**src/rtl/regalu_sequencer.sv**
```systemverilog
// regalu_sequencer: multi-cycle controller for the RegArray + ALU datapath.
// Takes one register-register command per handshake and steps it through
// read-register (RR), execute/flag capture (F) and write-back (WB), driving
// single-cycle phase enables, register addresses and the ALU opcode.
module regalu_sequencer #(
  parameter int CNT_W      = 16,
  parameter int ZERO_GUARD = 1
) (
  input  logic             clk,
  input  logic             rst,
  input  logic             cmd_valid,
  output logic             cmd_ready,
  input  logic [4:0]       cmd_ra,
  input  logic [4:0]       cmd_rb,
  input  logic [4:0]       cmd_rd,
  input  logic [3:0]       cmd_op,
  input  logic             cmd_we,
  output logic [4:0]       R_Addr_A,
  output logic [4:0]       R_Addr_B,
  output logic [4:0]       W_Addr,
  output logic [3:0]       ALU_OP,
  output logic             rr_en,
  output logic             f_en,
  output logic             wb_en,
  input  logic [3:0]       alu_flags,
  output logic [3:0]       flags,
  output logic             done,
  output logic             busy,
  output logic [CNT_W-1:0] instr_cnt
);

  typedef enum logic [2:0] {
    S_IDLE = 3'd0,
    S_RR   = 3'd1,
    S_F    = 3'd2,
    S_WB   = 3'd3,
    S_DONE = 3'd4
  } state_t;

  state_t state;
  logic   we_l;

  // Write-back is taken only for writing commands; register 0 is optionally
  // protected so it can serve as a hard-wired zero source.
  function automatic logic wb_needed(input logic we, input logic [4:0] rd);
    logic guard_hit;
    guard_hit = (ZERO_GUARD != 0) && (rd == 5'd0);
    return we && !guard_hit;
  endfunction

  // Handshake and busy follow the registered state directly.
  assign cmd_ready = (state == S_IDLE);
  assign busy      = (state != S_IDLE);

  // Phase sequencer: state, latched command fields, registered strobes,
  // flag capture and the retired-command counter.
  always_ff @(posedge clk) begin
    if (rst) begin
      state     <= S_IDLE;
      we_l      <= 1'b0;
      R_Addr_A  <= 5'd0;
      R_Addr_B  <= 5'd0;
      W_Addr    <= 5'd0;
      ALU_OP    <= 4'd0;
      rr_en     <= 1'b0;
      f_en      <= 1'b0;
      wb_en     <= 1'b0;
      done      <= 1'b0;
      flags     <= 4'd0;
      instr_cnt <= '0;
    end else begin
      // Strobes are single-cycle: cleared unless the next state asserts one.
      rr_en <= 1'b0;
      f_en  <= 1'b0;
      wb_en <= 1'b0;
      done  <= 1'b0;
      case (state)
        S_IDLE: begin
          if (cmd_valid) begin
            R_Addr_A <= cmd_ra;
            R_Addr_B <= cmd_rb;
            W_Addr   <= cmd_rd;
            ALU_OP   <= cmd_op;
            we_l     <= cmd_we;
            rr_en    <= 1'b1;
            state    <= S_RR;
          end
        end
        S_RR: begin
          f_en  <= 1'b1;
          state <= S_F;
        end
        S_F: begin
          flags <= alu_flags;
          if (wb_needed(we_l, W_Addr)) begin
            wb_en <= 1'b1;
            state <= S_WB;
          end else begin
            done  <= 1'b1;
            state <= S_DONE;
          end
        end
        S_WB: begin
          done  <= 1'b1;
          state <= S_DONE;
        end
        S_DONE: begin
          instr_cnt <= instr_cnt + CNT_W'(1);
          state     <= S_IDLE;
        end
        default: begin
          state <= S_IDLE;
        end
      endcase
    end
  end

endmodule

```
**config.mk**
```make
export PLATFORM = asap7
export DESIGN_NAME = regalu_sequencer
export DESIGN_NICKNAME = d
export VERILOG_FILES = /design/src/rtl/regalu_sequencer.sv
export SDC_FILE = /design/constraint.sdc
export NUM_CORES = 1
export LEC_CHECK = 0
export BUFFER_PORTS_ARGS = -buffer_cell BUFx2_ASAP7_75t_R
export CORE_UTILIZATION = 52
export CORNER = WC
export CTS_CLUSTER_DIAMETER = 20
export DETAILED_ROUTE_END_ITERATION = 10
export MAX_ROUTING_LAYER = M5
export PLACE_DENSITY = 0.84
export SLEW_MARGIN = 20
export SYNTH_ARGS = -nofsm -noshare
export SYNTH_HDL_FRONTEND = slang
export SYNTH_SLANG_ARGS = --single-unit
```
**constraint.sdc**
```tcl
# times in ps, capacitances in fF
create_clock -name clk -period 455 [get_ports clk]
set_clock_uncertainty 20 [all_clocks]
set_input_delay 136.5 -clock clk [delete_from_list [all_inputs] [get_ports clk]]
set_output_delay 136.5 -clock clk [all_outputs]
set_load 3 [all_outputs]
```
# Yosys cells after proc, flatten, opt, wreduce, memory -nomap -nowiden

Cells that the tools add are included.

Flip-flop bits (word level): 47
Input bits: 27
Output and inout port bits: 45

Reductions and logical operators: 8
$add $sub $neg: 1
Multiplexer cells: 8
Equality and inequality tests: 5
Bitwise gates (word level): 2

Operators with widths:

| kind                  | count |
|---|---|
| $add 16x1->16 const B | 1 |
| $pmux 3 s4            | 1 |
| $eq 3x2->1 const B    | 2 |
| $mux 3                | 2 |
| $logic_not 5->1       | 1 |
| $mux 1                | 4 |
| $reduce_or 2->1       | 2 |
| $eq 3x1->1 const B    | 1 |
| $eq 3x3->1 const B    | 1 |
| $logic_not 3->1       | 1 |
| $reduce_bool 3->1     | 1 |
| $ne 2x2->1 const B    | 1 |
| $not 1->1             | 2 |
| $pmux 1 s2            | 1 |
| $reduce_and 2->1      | 1 |
| $logic_and 1x1->1     | 1 |
| $logic_not 1->1       | 1 |

# Depth between registers and ports, before layout

Gate-level depths: netlist of run 1.

Depth in word-level cells: 5
Mapped depth: 6

# Worst setup path after synthesis of run 1

OpenSTA, ideal clock, no wires.

Path type: reg2out
Start: register state[2]
End: output busy
Data required time: 298.5 ps
Path slack: 39.9 ps
Path buffers: 1
Arrival: 258.6 ps
Stages on the path, launching flop included: 4
Cell sequence: DFFHQNx1 > AND3x1 > BUFx2 > INVx1

Word-level cells in the longest chain between the ends: 1

Ends and longest elaborated chain:

| what                   | RTL line | source |
|---|---|---|
| from (decl)            | 40       | `state_t state;` |
| from (signal assigned) | 59       | `state <= S_IDLE;` |
| from (signal assigned) | 86       | `state <= S_RR;` |
| from (signal assigned) | 91       | `state <= S_F;` |
| $reduce_bool 3->1      | 53       | `assign busy = (state != S_IDLE);` |
| to (decl)              | 28       | `output logic busy,` |

Every way passes these cells.

# Worst setup path in the final report of run 1

Start: register state[0]
End: output busy

Same word-level chain as after synthesis.

==> results of run 1 <==
==> worst max path at each step <==
stage / startpoint / cells past startpoint / to
after floorplan: state[2] / 3 / busy
after global placement: instr_cnt[4] / 4 / instr_cnt[15]
after detailed placement: instr_cnt[4] / 4 / instr_cnt[15]
after CTS: state[0] / 3 / busy
after global routing: state[2] / 3 / busy
final: state[0] / 3 / busy
==> power breakdown <==
| part | internal [mW] | switching, mW | total (mW) |
|---|---|---|---|
| Combinational | 0.0196 | 0.0201 | 0.0400 |
| Clock | 0.0350 | 0.0304 | 0.0654 |
| Sequential | 0.103 | 0.00219 | 0.105 |
==> area by class of cell <==
type,instances,area (um^2)
multi-input combinational,120,12.60
fill,323,20.47
clock buffer,8,1.079
tap,56,1.633
sequential,47,13.71
timing repair buffer,85,6.299
inverter,50,2.187
==> cells in the final DEF, fill, tap and decap left out <==
master / synthesis / layout
BUFx2: 36 / 88
INVx1: 50 / 50
DFFHQNx1: 47 / 47
AO21x1: 26 / 26
OA211x2: 25 / 25
NAND2x1: 9 / 9
AND3x1: 10 / 9
OR3x1: 9 / 9
AND2x2: 6 / 6
NOR2x1: 5 / 5
AND5x1: 5 / 5
OR5x1: 4 / 4
OR2x2: 3 / 3
XNOR2x2: 3 / 3
OR4x1: 3 / 3
OAI21x1: 3 / 3
AND4x1: 2 / 2
NOR3x1: 2 / 2
AOI211x1: 2 / 2
BUFx3: 2 / 2
AND3x4: 0 / 1
OR3x2: 1 / 1
AO31x2: 1 / 1
OA31x2: 1 / 1
BUFx10: 0 / 1
BUFx24: 0 / 1
BUFx6f: 0 / 1
==> synthesized netlist by cell type, drive strengths merged <==
library cell	number	share of area, %
INV	50	7.0
DFFHQN	47	44
BUF	38	9.0
AO21	26	7.3
OA211	25	9.4
AND3	10	2.8
OR3	10	2.9
NAND2	9	2.5
AND2	6	1.7
AND5	5	1.9
NOR2	5	1.4
OR5	4	1.5
OAI21	3	1.1
OR2	3	0.84
OR4	3	0.98
XNOR2	3	1.5
AND4	2	0.65
AOI211	2	1.1
NOR3	2	1.0
AO31	1	0.75
OA31	1	0.70
==> cells by family after synthesis <==
kind of cell | synth area share [%]
buffers and inverters | 16.00
AND/OR/NAND/NOR | 18.15
AO/OA/AOI/OAI | 20.35
flip-flops | 43.97
XOR/XNOR | 1.543
==> layer usage <==
layer,vias to the layer above,part of all wire (%)
M4,38,9.6
M3,168,45
M1,930,-
M2,1177,40
M5,0,5.3
M7,-,0
M6,0,0
==> flip-flops by register name, indices dropped and copies added, names as in the netlist <==
signal and count:
wb_en 1, f_en 1, flags 4, state 3
R_Addr_B 5, R_Addr_A 5, instr_cnt 16, rr_en 1
we_l 1, done 1, ALU_OP 4, W_Addr 5
==> per-stage QoR <==
stage	utilization, %	setup slack, ps	std cells
3_3_place_gp	61.82	60.41	352
3_5_place_dp	61.82	55.73	352
2_1_floorplan	-	39.86	255
4_1_cts	64.08	0.3064	363
6_report	64.69	12.89	366
5_1_grt	64.69	1.707	366
==> what timing repair did <==
action / 4_1_cts / 5_1_grt
setup buffers: 3 / 3
hold endpoints to repair: 0 / 0
setup endpoints to repair: 2 / 3
pin swaps: 0 / 1
gates resized for setup: 1 / 3
==> results.md, run 1 <==
* Status: completed
* Clk slew on worst S/H paths at 66 ps
* Largest net degree at the start of global routing at 33
* Routed via count at 2313
* Worst hold slack at 69.79 ps
* Cts bufs inserted at 5
* CTS Sinks at 47
* Worst path top cell family by delay: flip-flops
* Final setup vio count at 0
* CP max stage delay at 103 ps
* Core ar. at 57.97 um^2
* Max transition margin at 54.00%
* DIE WIDTH at 9.742 um
* Worst slew pin tran at 147.2 ps
* Synth warn at 1
* Crit path max fanout at 5
* Area delta synth->final at 20.30%
* Mapped Avg Cell Area at 0.1222 um^2
* Register area share after synthesis at 43.97%
* Synth Net Count at 282
* Total negative slack at 0 ps
* CP Cell Sequence: AND3x4 -> INVx1 -> BUFx3
* Routed wl M3 at 261 um
* M2 usage at 17.46%
* Final HPWL DP at 440.7 um
* # IOs at 72
* Slew Viols, Final at 0
* Post-Syn Instances at 255
* RSZ-0062 raised after global routing: no
* Hold EP: W_Addr[1]
* Grt M3 use at 13.82%
* Grt peak-use layer: M2
* VDD IR max at 1.832 mV
* CP bufs+invs at 2
* Worst Setup End Kind: output pin
* CP max stage cell: DFFHQNx1
* GP Congestion at 0.6011
* Total GRT Usage at 9.916%
* R2R setup slack at 32 ps
* M4 WL post-DR at 56 um
* Vias in the first global route at 2253
* Peak Freq at 2262 MHz
* Worst r2r path cells at 5
* Final Hold Vio Count at 0
* Worst skew pair latency at 84 ps
* CTS tree: done
* R2r startpoint: instr_cnt[5]
* CTS Root Cell: BUFx2
* H-tree levels at 2
* Fin nets at 336
* Finished layout cell area at 37.50 um^2
* Via density per instance at 6.320
* Routed length per instance at 1.596 um
* # diodes at 0
* Pleak at 475.9 nW
* Period minus WS final at 442.1 ps
* Number of I/O port buffers at 71
* R2r endpoint: instr_cnt[15]
* Post-synth cell types at 23
* Critical Path RT at 299 ps
* M2 wire length at 234 um
* Power, Total at 210.9 uW
* Clock buffer depth at 2
* Grt ovf at 0
* CP arrival at 286 ps
* Final worst path period share at 97.17%
* Min-delay src: cmd_rd[1]
* Max Cap Viol at 0
* Worst Hold Depth at 2
* Share of cells above drive strength 1 at 43.23%
* Cell area after synthesis at 31.17 um^2
* Worst Setup Start Kind: flop
* Post-CTS Hold Buffers at 0
* DP Area at 35.84 um^2
* DRC at 0
* WL final at 584 um
* Initial core utilization at 53.77%
* M4 Use GR at 2.868%
* Die height at 9.742 um
* Number of synthesized register bits at 47
* Crit path kind: reg2out
* DRT iter0 DRCs at 43
* Power per cell area at 5624 mW/mm^2
* First-pass DRT Iterations at 2
* Hold Path Class: in2reg
* DRT antenna net count at 0
* Die area at 94.91 um^2
* Rows at 28
* First-pass GRT wire length at 962 um
Note: power is estimated with default switching activity, not from simulation.
==> run 2: changes to the inputs <==
--- a/config.mk
+++ b/config.mk
@@ -5,8 +5,10 @@
 export SDC_FILE = /design/constraint.sdc
 export NUM_CORES = 1
 export LEC_CHECK = 0
+export ABC_AREA = 1
 export BUFFER_PORTS_ARGS = -buffer_cell BUFx2_ASAP7_75t_R
-export CORE_UTILIZATION = 52
+export CORE_ASPECT_RATIO = 0.75
+export CORE_UTILIZATION = 53
 export CORNER = WC
 export CTS_CLUSTER_DIAMETER = 20
 export DETAILED_ROUTE_END_ITERATION = 10
==> run 2 against run 1 <==
Effect of this change: first-iteration DRC count rose by 12%; register-to-register slack got worse by 4 ps; synthesized area rose by 7.8%; largest cell class unchanged; combinational power fell by 6.3%; critical path type unchanged; largest power group unchanged; global-route usage fell by 1.0 points; flip-flop and latch count did not move; non-clock buffer count fell by 4; via count fell by 9.3%; final cell count fell by 0.55%.
==> results.md, run 2 <==
* Number of synthesized register bits at 47 (unchanged)
* DRC at 0 (unchanged)
* CP max stage cell: DFFHQNx1
* Compound-gate portion of the synthesized area at 13.75% (-6.6 points)
* Yosys top cell by area: DFFHQNx1
* Clock buffer depth at 2 (unchanged)
* CP bufs+invs at 2 (unchanged)
* Simple-gate share of the synthesized area at 24.90% (+6.8 points)
* Worst Setup End Kind: output pin
* CP max stage delay at 98 ps (-5 ps)
* Max FFs per register at 16 (unchanged)
* Worst Setup Start Kind: flop
* Non-Filler Instances at 364 (-0.55%)
* Core ar. at 61.60 um^2 (+6.3%)
* Share of cells above drive strength 1 at 42.04% (-1.2 points)
* Largest Register: instr_cnt
* Vias in the first global route at 2096 (-7.0%)
* Fill count at 335 (+3.7%)
* Die height at 8.896 um (-8.7%)
* CTS Root Cell: BUFx2
* Initial core utilization at 54.56% (+0.78 points)
* Final HPWL DP at 417.4 um (-5.3%)
* Cell area after synthesis at 33.61 um^2 (+7.8%)
* Rows at 25 (-11%)
* Cts bufs inserted at 5 (unchanged)
* Routed wl M3 at 224 um (-14%)
* Worst hold slack at 64.35 ps (-5.444 ps)
* Worst skew pair latency at 85 ps (about the same)
* Total GRT Usage at 8.893% (-1.0 points)
* Synth Net Count at 288 (+2.1%)
* Main synth FF type: DFFHQNx1
* Area delta synth->final at 11.15%
* Peak Freq at 2278 MHz (+0.73%)
* Top post-synthesis cells by area: DFFHQNx1 41%, BUFx6f 9.1%, NAND2x1 9.1%, OA211x2 8.7%, INVx1 6.5%
* Worst path top cell family by delay: flip-flops
* DRT iter0 DRCs at 48 (+12%)
* Max transition margin at 66.40% (+12 points)
* DP Area at 36.19 um^2 (+0.98%)
* M2 wire length at 248 um (+6.0%)
* Top-area cell type share of the netlist area at 40.78% (-3.2 points)
* Routed length per instance at 1.497 um (-6.2%)
* CTS tree: done
* Via density per instance at 5.761 (-8.8%)
* CP Cell Sequence: AND3x4 -> INVx1 -> BUFx2
* Period minus WS final at 438.9 ps (-3.181 ps)
* Finished layout cell area at 37.35 um^2 (-0.39%)
* CP arrival at 282 ps (-3 ps)
* M4 WL post-DR at 40 um (-29%)
* Critical Path RT at 299 ps (about the same)
* VDD IR max at 1.507 mV (-18%)
* Grt ovf at 0 (unchanged)
* Pleak at 450.6 nW (-5.3%)
* Most frequent cells in the layout: 84 x BUFx2, 49 x INVx1, 47 x DFFHQNx1, 35 x NAND2x1, 25 x OA211x2
* Max Cap Viol at 0 (unchanged)
* Fin nets at 340 (+1.2%)
* Power per cell area at 5217 mW/mm^2 (-7.2%)
* Crit path kind: reg2out
* DRT antenna net count at 0 (unchanged)
* Number of I/O port buffers at 71 (unchanged)
* Synth top cells by count: 50 x INVx1, 47 x DFFHQNx1, 35 x NAND2x1
* Post-Syn Instances at 261 (+2.4%)
* RSZ-0062 raised after global routing: no
* WL final at 545 um (-6.7%)
* Largest net degree at the start of global routing at 25 (-24%)
* First-pass DRT Iterations at 4 (+2)
* CTS Sinks at 47 (unchanged)
* Status: completed
* # IOs at 72 (unchanged)
* Die area at 99.58 um^2 (+4.9%)
* DP Cell Count at 352 (unchanged)
* Total negative slack at 0 ps (unchanged)
* # diodes at 0 (unchanged)
* Post-synth ARST share at 0% (unchanged)
* Most common cell in the synthesized netlist: INVx1
* Routed via count at 2097 (-9.3%)
* First-pass GRT wire length at 885 um (-8.0%)
* Clk slew on worst S/H paths at 68 ps (+2 ps)
* Final worst path period share at 96.47% (-0.70 points)
* Largest family of logic cells by synthesized area: simple AND/OR/NAND/NOR gates
* Synth warn at 1 (unchanged)
* Final Hold Vio Count at 0 (unchanged)
* GP Congestion at 0.6155 (+2.4%)
* Worst slew pin tran at 107.5 ps (-39.68 ps)
* H-tree levels at 2 (unchanged)
* DIE WIDTH at 11.19 um (+15%)
* Adder-Cell Fraction of Synth Area at 0% (unchanged)
* Mapped Avg Cell Area at 0.1288 um^2 (+5.3%)
* Final setup vio count at 0 (unchanged)
* Crit path max fanout at 3 (-2)
* Register area share after synthesis at 40.78% (-3.2 points)
* Post-synth cell types at 28 (+22%)
* Xor-xnor portion of the synthesized cell area at 0% (-1.5 points)
* Hold Path Class: reg2reg
* Commonest non-fill, non-tap cell in the layout: BUFx2
* Slew Viols, Final at 0 (unchanged)
## run 2: cell type report
class,count,area (um^2),area share (%)
clock buffers,7,0.6853,1.835
flip-flops and latches,47,13.71,36.69
repair buffers,81,5.992,16.04
well taps,50,1.458,3.903
inverters,52,2.333,6.245
clock inverters,1,0.07290,0.1952
multi-input cells,126,13.11,35.09
## run 2: worst register-to-register path, delay by kind of cell (launching register included)
kind,cells,stage delay (ps)
flip-flops,1,97
buffers and inverters,2,71
AND/OR/NAND/NOR,7,216
## run 2: metrics by stage
stage,power (mW),setup WS [ps],utilization (%)
after floorplan,0.1498,54.68,-
after global placement,0.1472,51.48,58.75
after detailed placement,0.1474,44.29,58.75
after CTS,0.1952,6.991,60.36
after global routing,0.2007,2.935,60.64
final,0.1949,16.07,60.64
## run 2: worst paths after layout
path                                    from             to  slack, ps  depth (start not counted)
worst min register to register  instr_cnt[1]   instr_cnt[1]         64                          1
worst max register to register      state[2]  instr_cnt[10]         28                          9
worst min-delay path            instr_cnt[1]   instr_cnt[1]         64                          1
worst max-delay path                state[2]           busy         16                          3
## run 2: power breakdown
group | switching [mW] | internal, mW
logic | 0.0192 | 0.0180
registers | 0.00359 | 0.103
clock network | 0.0305 | 0.0200
total | 0.0532 | 0.141
## run 2: timing repair
| item | CTS | global route |
|---|---|---|
| gates resized for setup | 1 | 1 |
| gates cloned | 0 | 0 |
| pin swaps | 0 | 1 |
| endpoints found under the setup margin | 2 | 1 |
| hold buffers | 0 | 0 |
| setup buffers | 3 | 1 |
## run 2: cells by family after synthesis
group / count (synthesis)
compound gates: 40
buf+inv: 88
flops: 47
simple gates: 86
## run 2: layer usage
metal,share of wire (%),GRT usage (%)
M4,7.3,2.823
M5,5.9,3.247
M2,46,15.74
M7,0,-
M3,41,11.92
M6,0,-
==> run 3: changes to the inputs <==
--- a/config.mk
+++ b/config.mk
@@ -13,7 +13,7 @@
 export CTS_CLUSTER_DIAMETER = 20
 export DETAILED_ROUTE_END_ITERATION = 10
 export MAX_ROUTING_LAYER = M5
-export PLACE_DENSITY = 0.84
+export PLACE_DENSITY = 0.81
 export SLEW_MARGIN = 20
 export SYNTH_ARGS = -nofsm -noshare
 export SYNTH_HDL_FRONTEND = slang
==> run 3 against run 2 <==
Effect of this change: clock-buffer cell count is 1 lower; die area stayed put; via count is 1.9% lower; final cell count is 1.4% lower; critical path type unchanged.
==> results.md, run 3 (synthesis gave the netlist of run 2 again) <==
* Status: completed
* CP max stage delay at 93 ps (-5 ps)
* CTS tree: done
* Grt ovf at 0 (unchanged)
* Worst Setup EP: busy
* WL final at 523 um (-4.0%)
* Core ar. at 61.60 um^2 (unchanged)
* VDD IR max at 1.372 mV (-8.9%)
* First-pass GRT wire length at 867 um (-2.0%)
* Clock buffer depth at 2 (unchanged)
* Hold Path Class: reg2reg
* Total negative slack at 0 ps (unchanged)
* Crit path kind: reg2out
* Total GRT Usage at 8.780% (-0.11 points)
* Largest net degree at the start of global routing at 42 (+68%)
* First-pass DRT Iterations at 3 (-1)
* Worst Setup Start Kind: flop
* Fin nets at 337 (-0.88%)
* Final worst path period share at 96.58% (+0.12 points)
* R2R setup slack at 38 ps (+10 ps)
* Initial core utilization at 54.56% (unchanged)
* Max transition margin at 70.51% (+4.1 points)
* GP Congestion at 0.5670 (-7.9%)
* Routed wl M3 at 220 um (-1.8%)
* CP Depth at 3 (unchanged)
* Worst skew pair latency at 80 ps (-5 ps)
* CP arrival at 283 ps (about the same)
* CP bufs+invs at 2 (unchanged)
* Critical Path RT at 299 ps (about the same)
* M4 WL post-DR at 42 um (+5.0%)
* # diodes at 0 (unchanged)
* Worst path top cell family by delay: flip-flops
* DRC at 0 (unchanged)
* H-tree levels at 2 (unchanged)
* DP Area at 36.04 um^2 (-0.40%)
* Number of I/O port buffers at 71 (unchanged)
* Crit path max fanout at 3 (unchanged)
* Largest Register: instr_cnt
* Multi-input logic area at 13.01 um^2 (-0.78%)
* # IOs at 72 (unchanged)
* Setup crit start: state[1]
* R2r startpoint: state[2]
* Routed length per instance at 1.457 um (-2.7%)
* Max Cap Viol at 0 (unchanged)
* CTS Sinks at 47 (unchanged)
* Peak Freq at 2276 MHz (-0.12%)
* Finished layout cell area at 36.71 um^2 (-1.7%)
* Fill count at 350 (+4.5%)
* Commonest non-fill, non-tap cell in the layout: BUFx2
* DRT antenna net count at 0 (unchanged)
* CTS Root Cell: BUFx2
* M2 wire length at 228 um (-8.1%)
* Power per cell area at 4933 mW/mm^2 (-5.4%)
* Slew Viols, Final at 0 (unchanged)
* Die area at 99.58 um^2 (unchanged)
* Worst slew pin tran at 94.38 ps (-13.13 ps)
* Register area at 13.71 um^2 (unchanged)
* Rows at 25 (unchanged)
* Final HPWL DP at 409.8 um (-1.8%)
* Worst Setup End Kind: output pin
* Most frequent cells in the layout: 82 x BUFx2, 49 x INVx1, 47 x DFFHQNx1, 35 x NAND2x1, 25 x OA211x2
* Vias in the first global route at 2070 (-1.2%)
* RSZ-0062 raised after global routing: no
* Die height at 8.896 um (unchanged)
* Pleak at 440.9 nW (-2.2%)
* Clk slew on worst S/H paths at 59 ps (-10 ps)
* DIE WIDTH at 11.19 um (unchanged)
* Routed via count at 2058 (-1.9%)
* CP max stage cell: DFFHQNx1
* CP Cell Sequence: AND3x2 -> INVx1 -> BUFx2
* Final setup vio count at 0 (unchanged)
* Final Hold Vio Count at 0 (unchanged)
* Worst r2r path cells at 9 (unchanged)
* DRT iter0 DRCs at 25 (-48%)
* Period minus WS final at 439.5 ps (+0.5304 ps)
* R2r endpoint: instr_cnt[10]
* Share of cells above drive strength 1 at 41.10% (-0.94 points)
* Cts bufs inserted at 5 (unchanged)
* Min-delay src: instr_cnt[1]
* Via density per instance at 5.733 (-0.49%)
* Area delta synth->final at 9.240%
* Max FFs per register at 16 (unchanged)
==> run 3: routing by layer <==
layer	vias up	share of wire, %	GRT usage (%)
M4	45	8.0	2.905
M5	0	5.9	2.900
M1	888	-	-
M7	-	0	-
M3	105	42	12.33
M6	0	0	-
M2	1020	44	15.03
==> run 3: cell type report <==
class	instances	area share, %
inverters	52	6.354
multi-input cells	126	35.43
flip-flops and latches	47	37.33
clock buffers	6	1.191
repair buffers	78	15.73
well taps	50	3.971
==> run 3: power by group <==
group | leakage (nW) | switching, mW | internal, mW
Combinational | 310 | 0.0189 | 0.0172
Clock | 5.66 | 0.0273 | 0.0105
Sequential | 125 | 0.00356 | 0.103
Total | 441 | 0.0498 | 0.131
==> run 3: timing repair <==
item / 4_1_cts / 5_1_grt
hold buffers: 0 / 0
gates resized for setup: 0 / 1
setup buffers: 3 / 0
setup endpoints to repair: 2 / 1
==> run 3: worst reg2reg max path: stages, from the launching register on <==
cell,delay [ps]
DFFHQNx1,90
BUFx2,45
INVx3,25
NAND3x2,31
NOR2x1,48
NAND2x2,37
NOR2x2,31
NAND2x1,33
NAND2x1,20
NOR2x1,18
==> run 3: worst min path at each step <==
stage                              end  depth (start not counted)
final                     instr_cnt[1]                          1
after global routing      instr_cnt[8]                          2
after CTS                 instr_cnt[1]                          1
after detailed placement  instr_cnt[1]                          1
after global placement    instr_cnt[1]                          1
after floorplan           instr_cnt[1]                          1
==> run 3: metrics by stage <==
stage | cells | hold slack (ps) | setup WS [ps] | total power [mW] | utilization (%)
after detailed placement | 350 | 68.40 | 40.38 | 0.1471 | 58.51
after CTS | 359 | 67.69 | 4.232 | 0.1821 | 59.57
after global placement | 350 | 64.51 | 51.25 | 0.1468 | 58.51
final | 359 | 67.29 | 15.54 | 0.1811 | 59.60
after global routing | 359 | 65.20 | 1.284 | 0.1872 | 59.60
after floorplan | 261 | 62.26 | 54.68 | 0.1498 | -
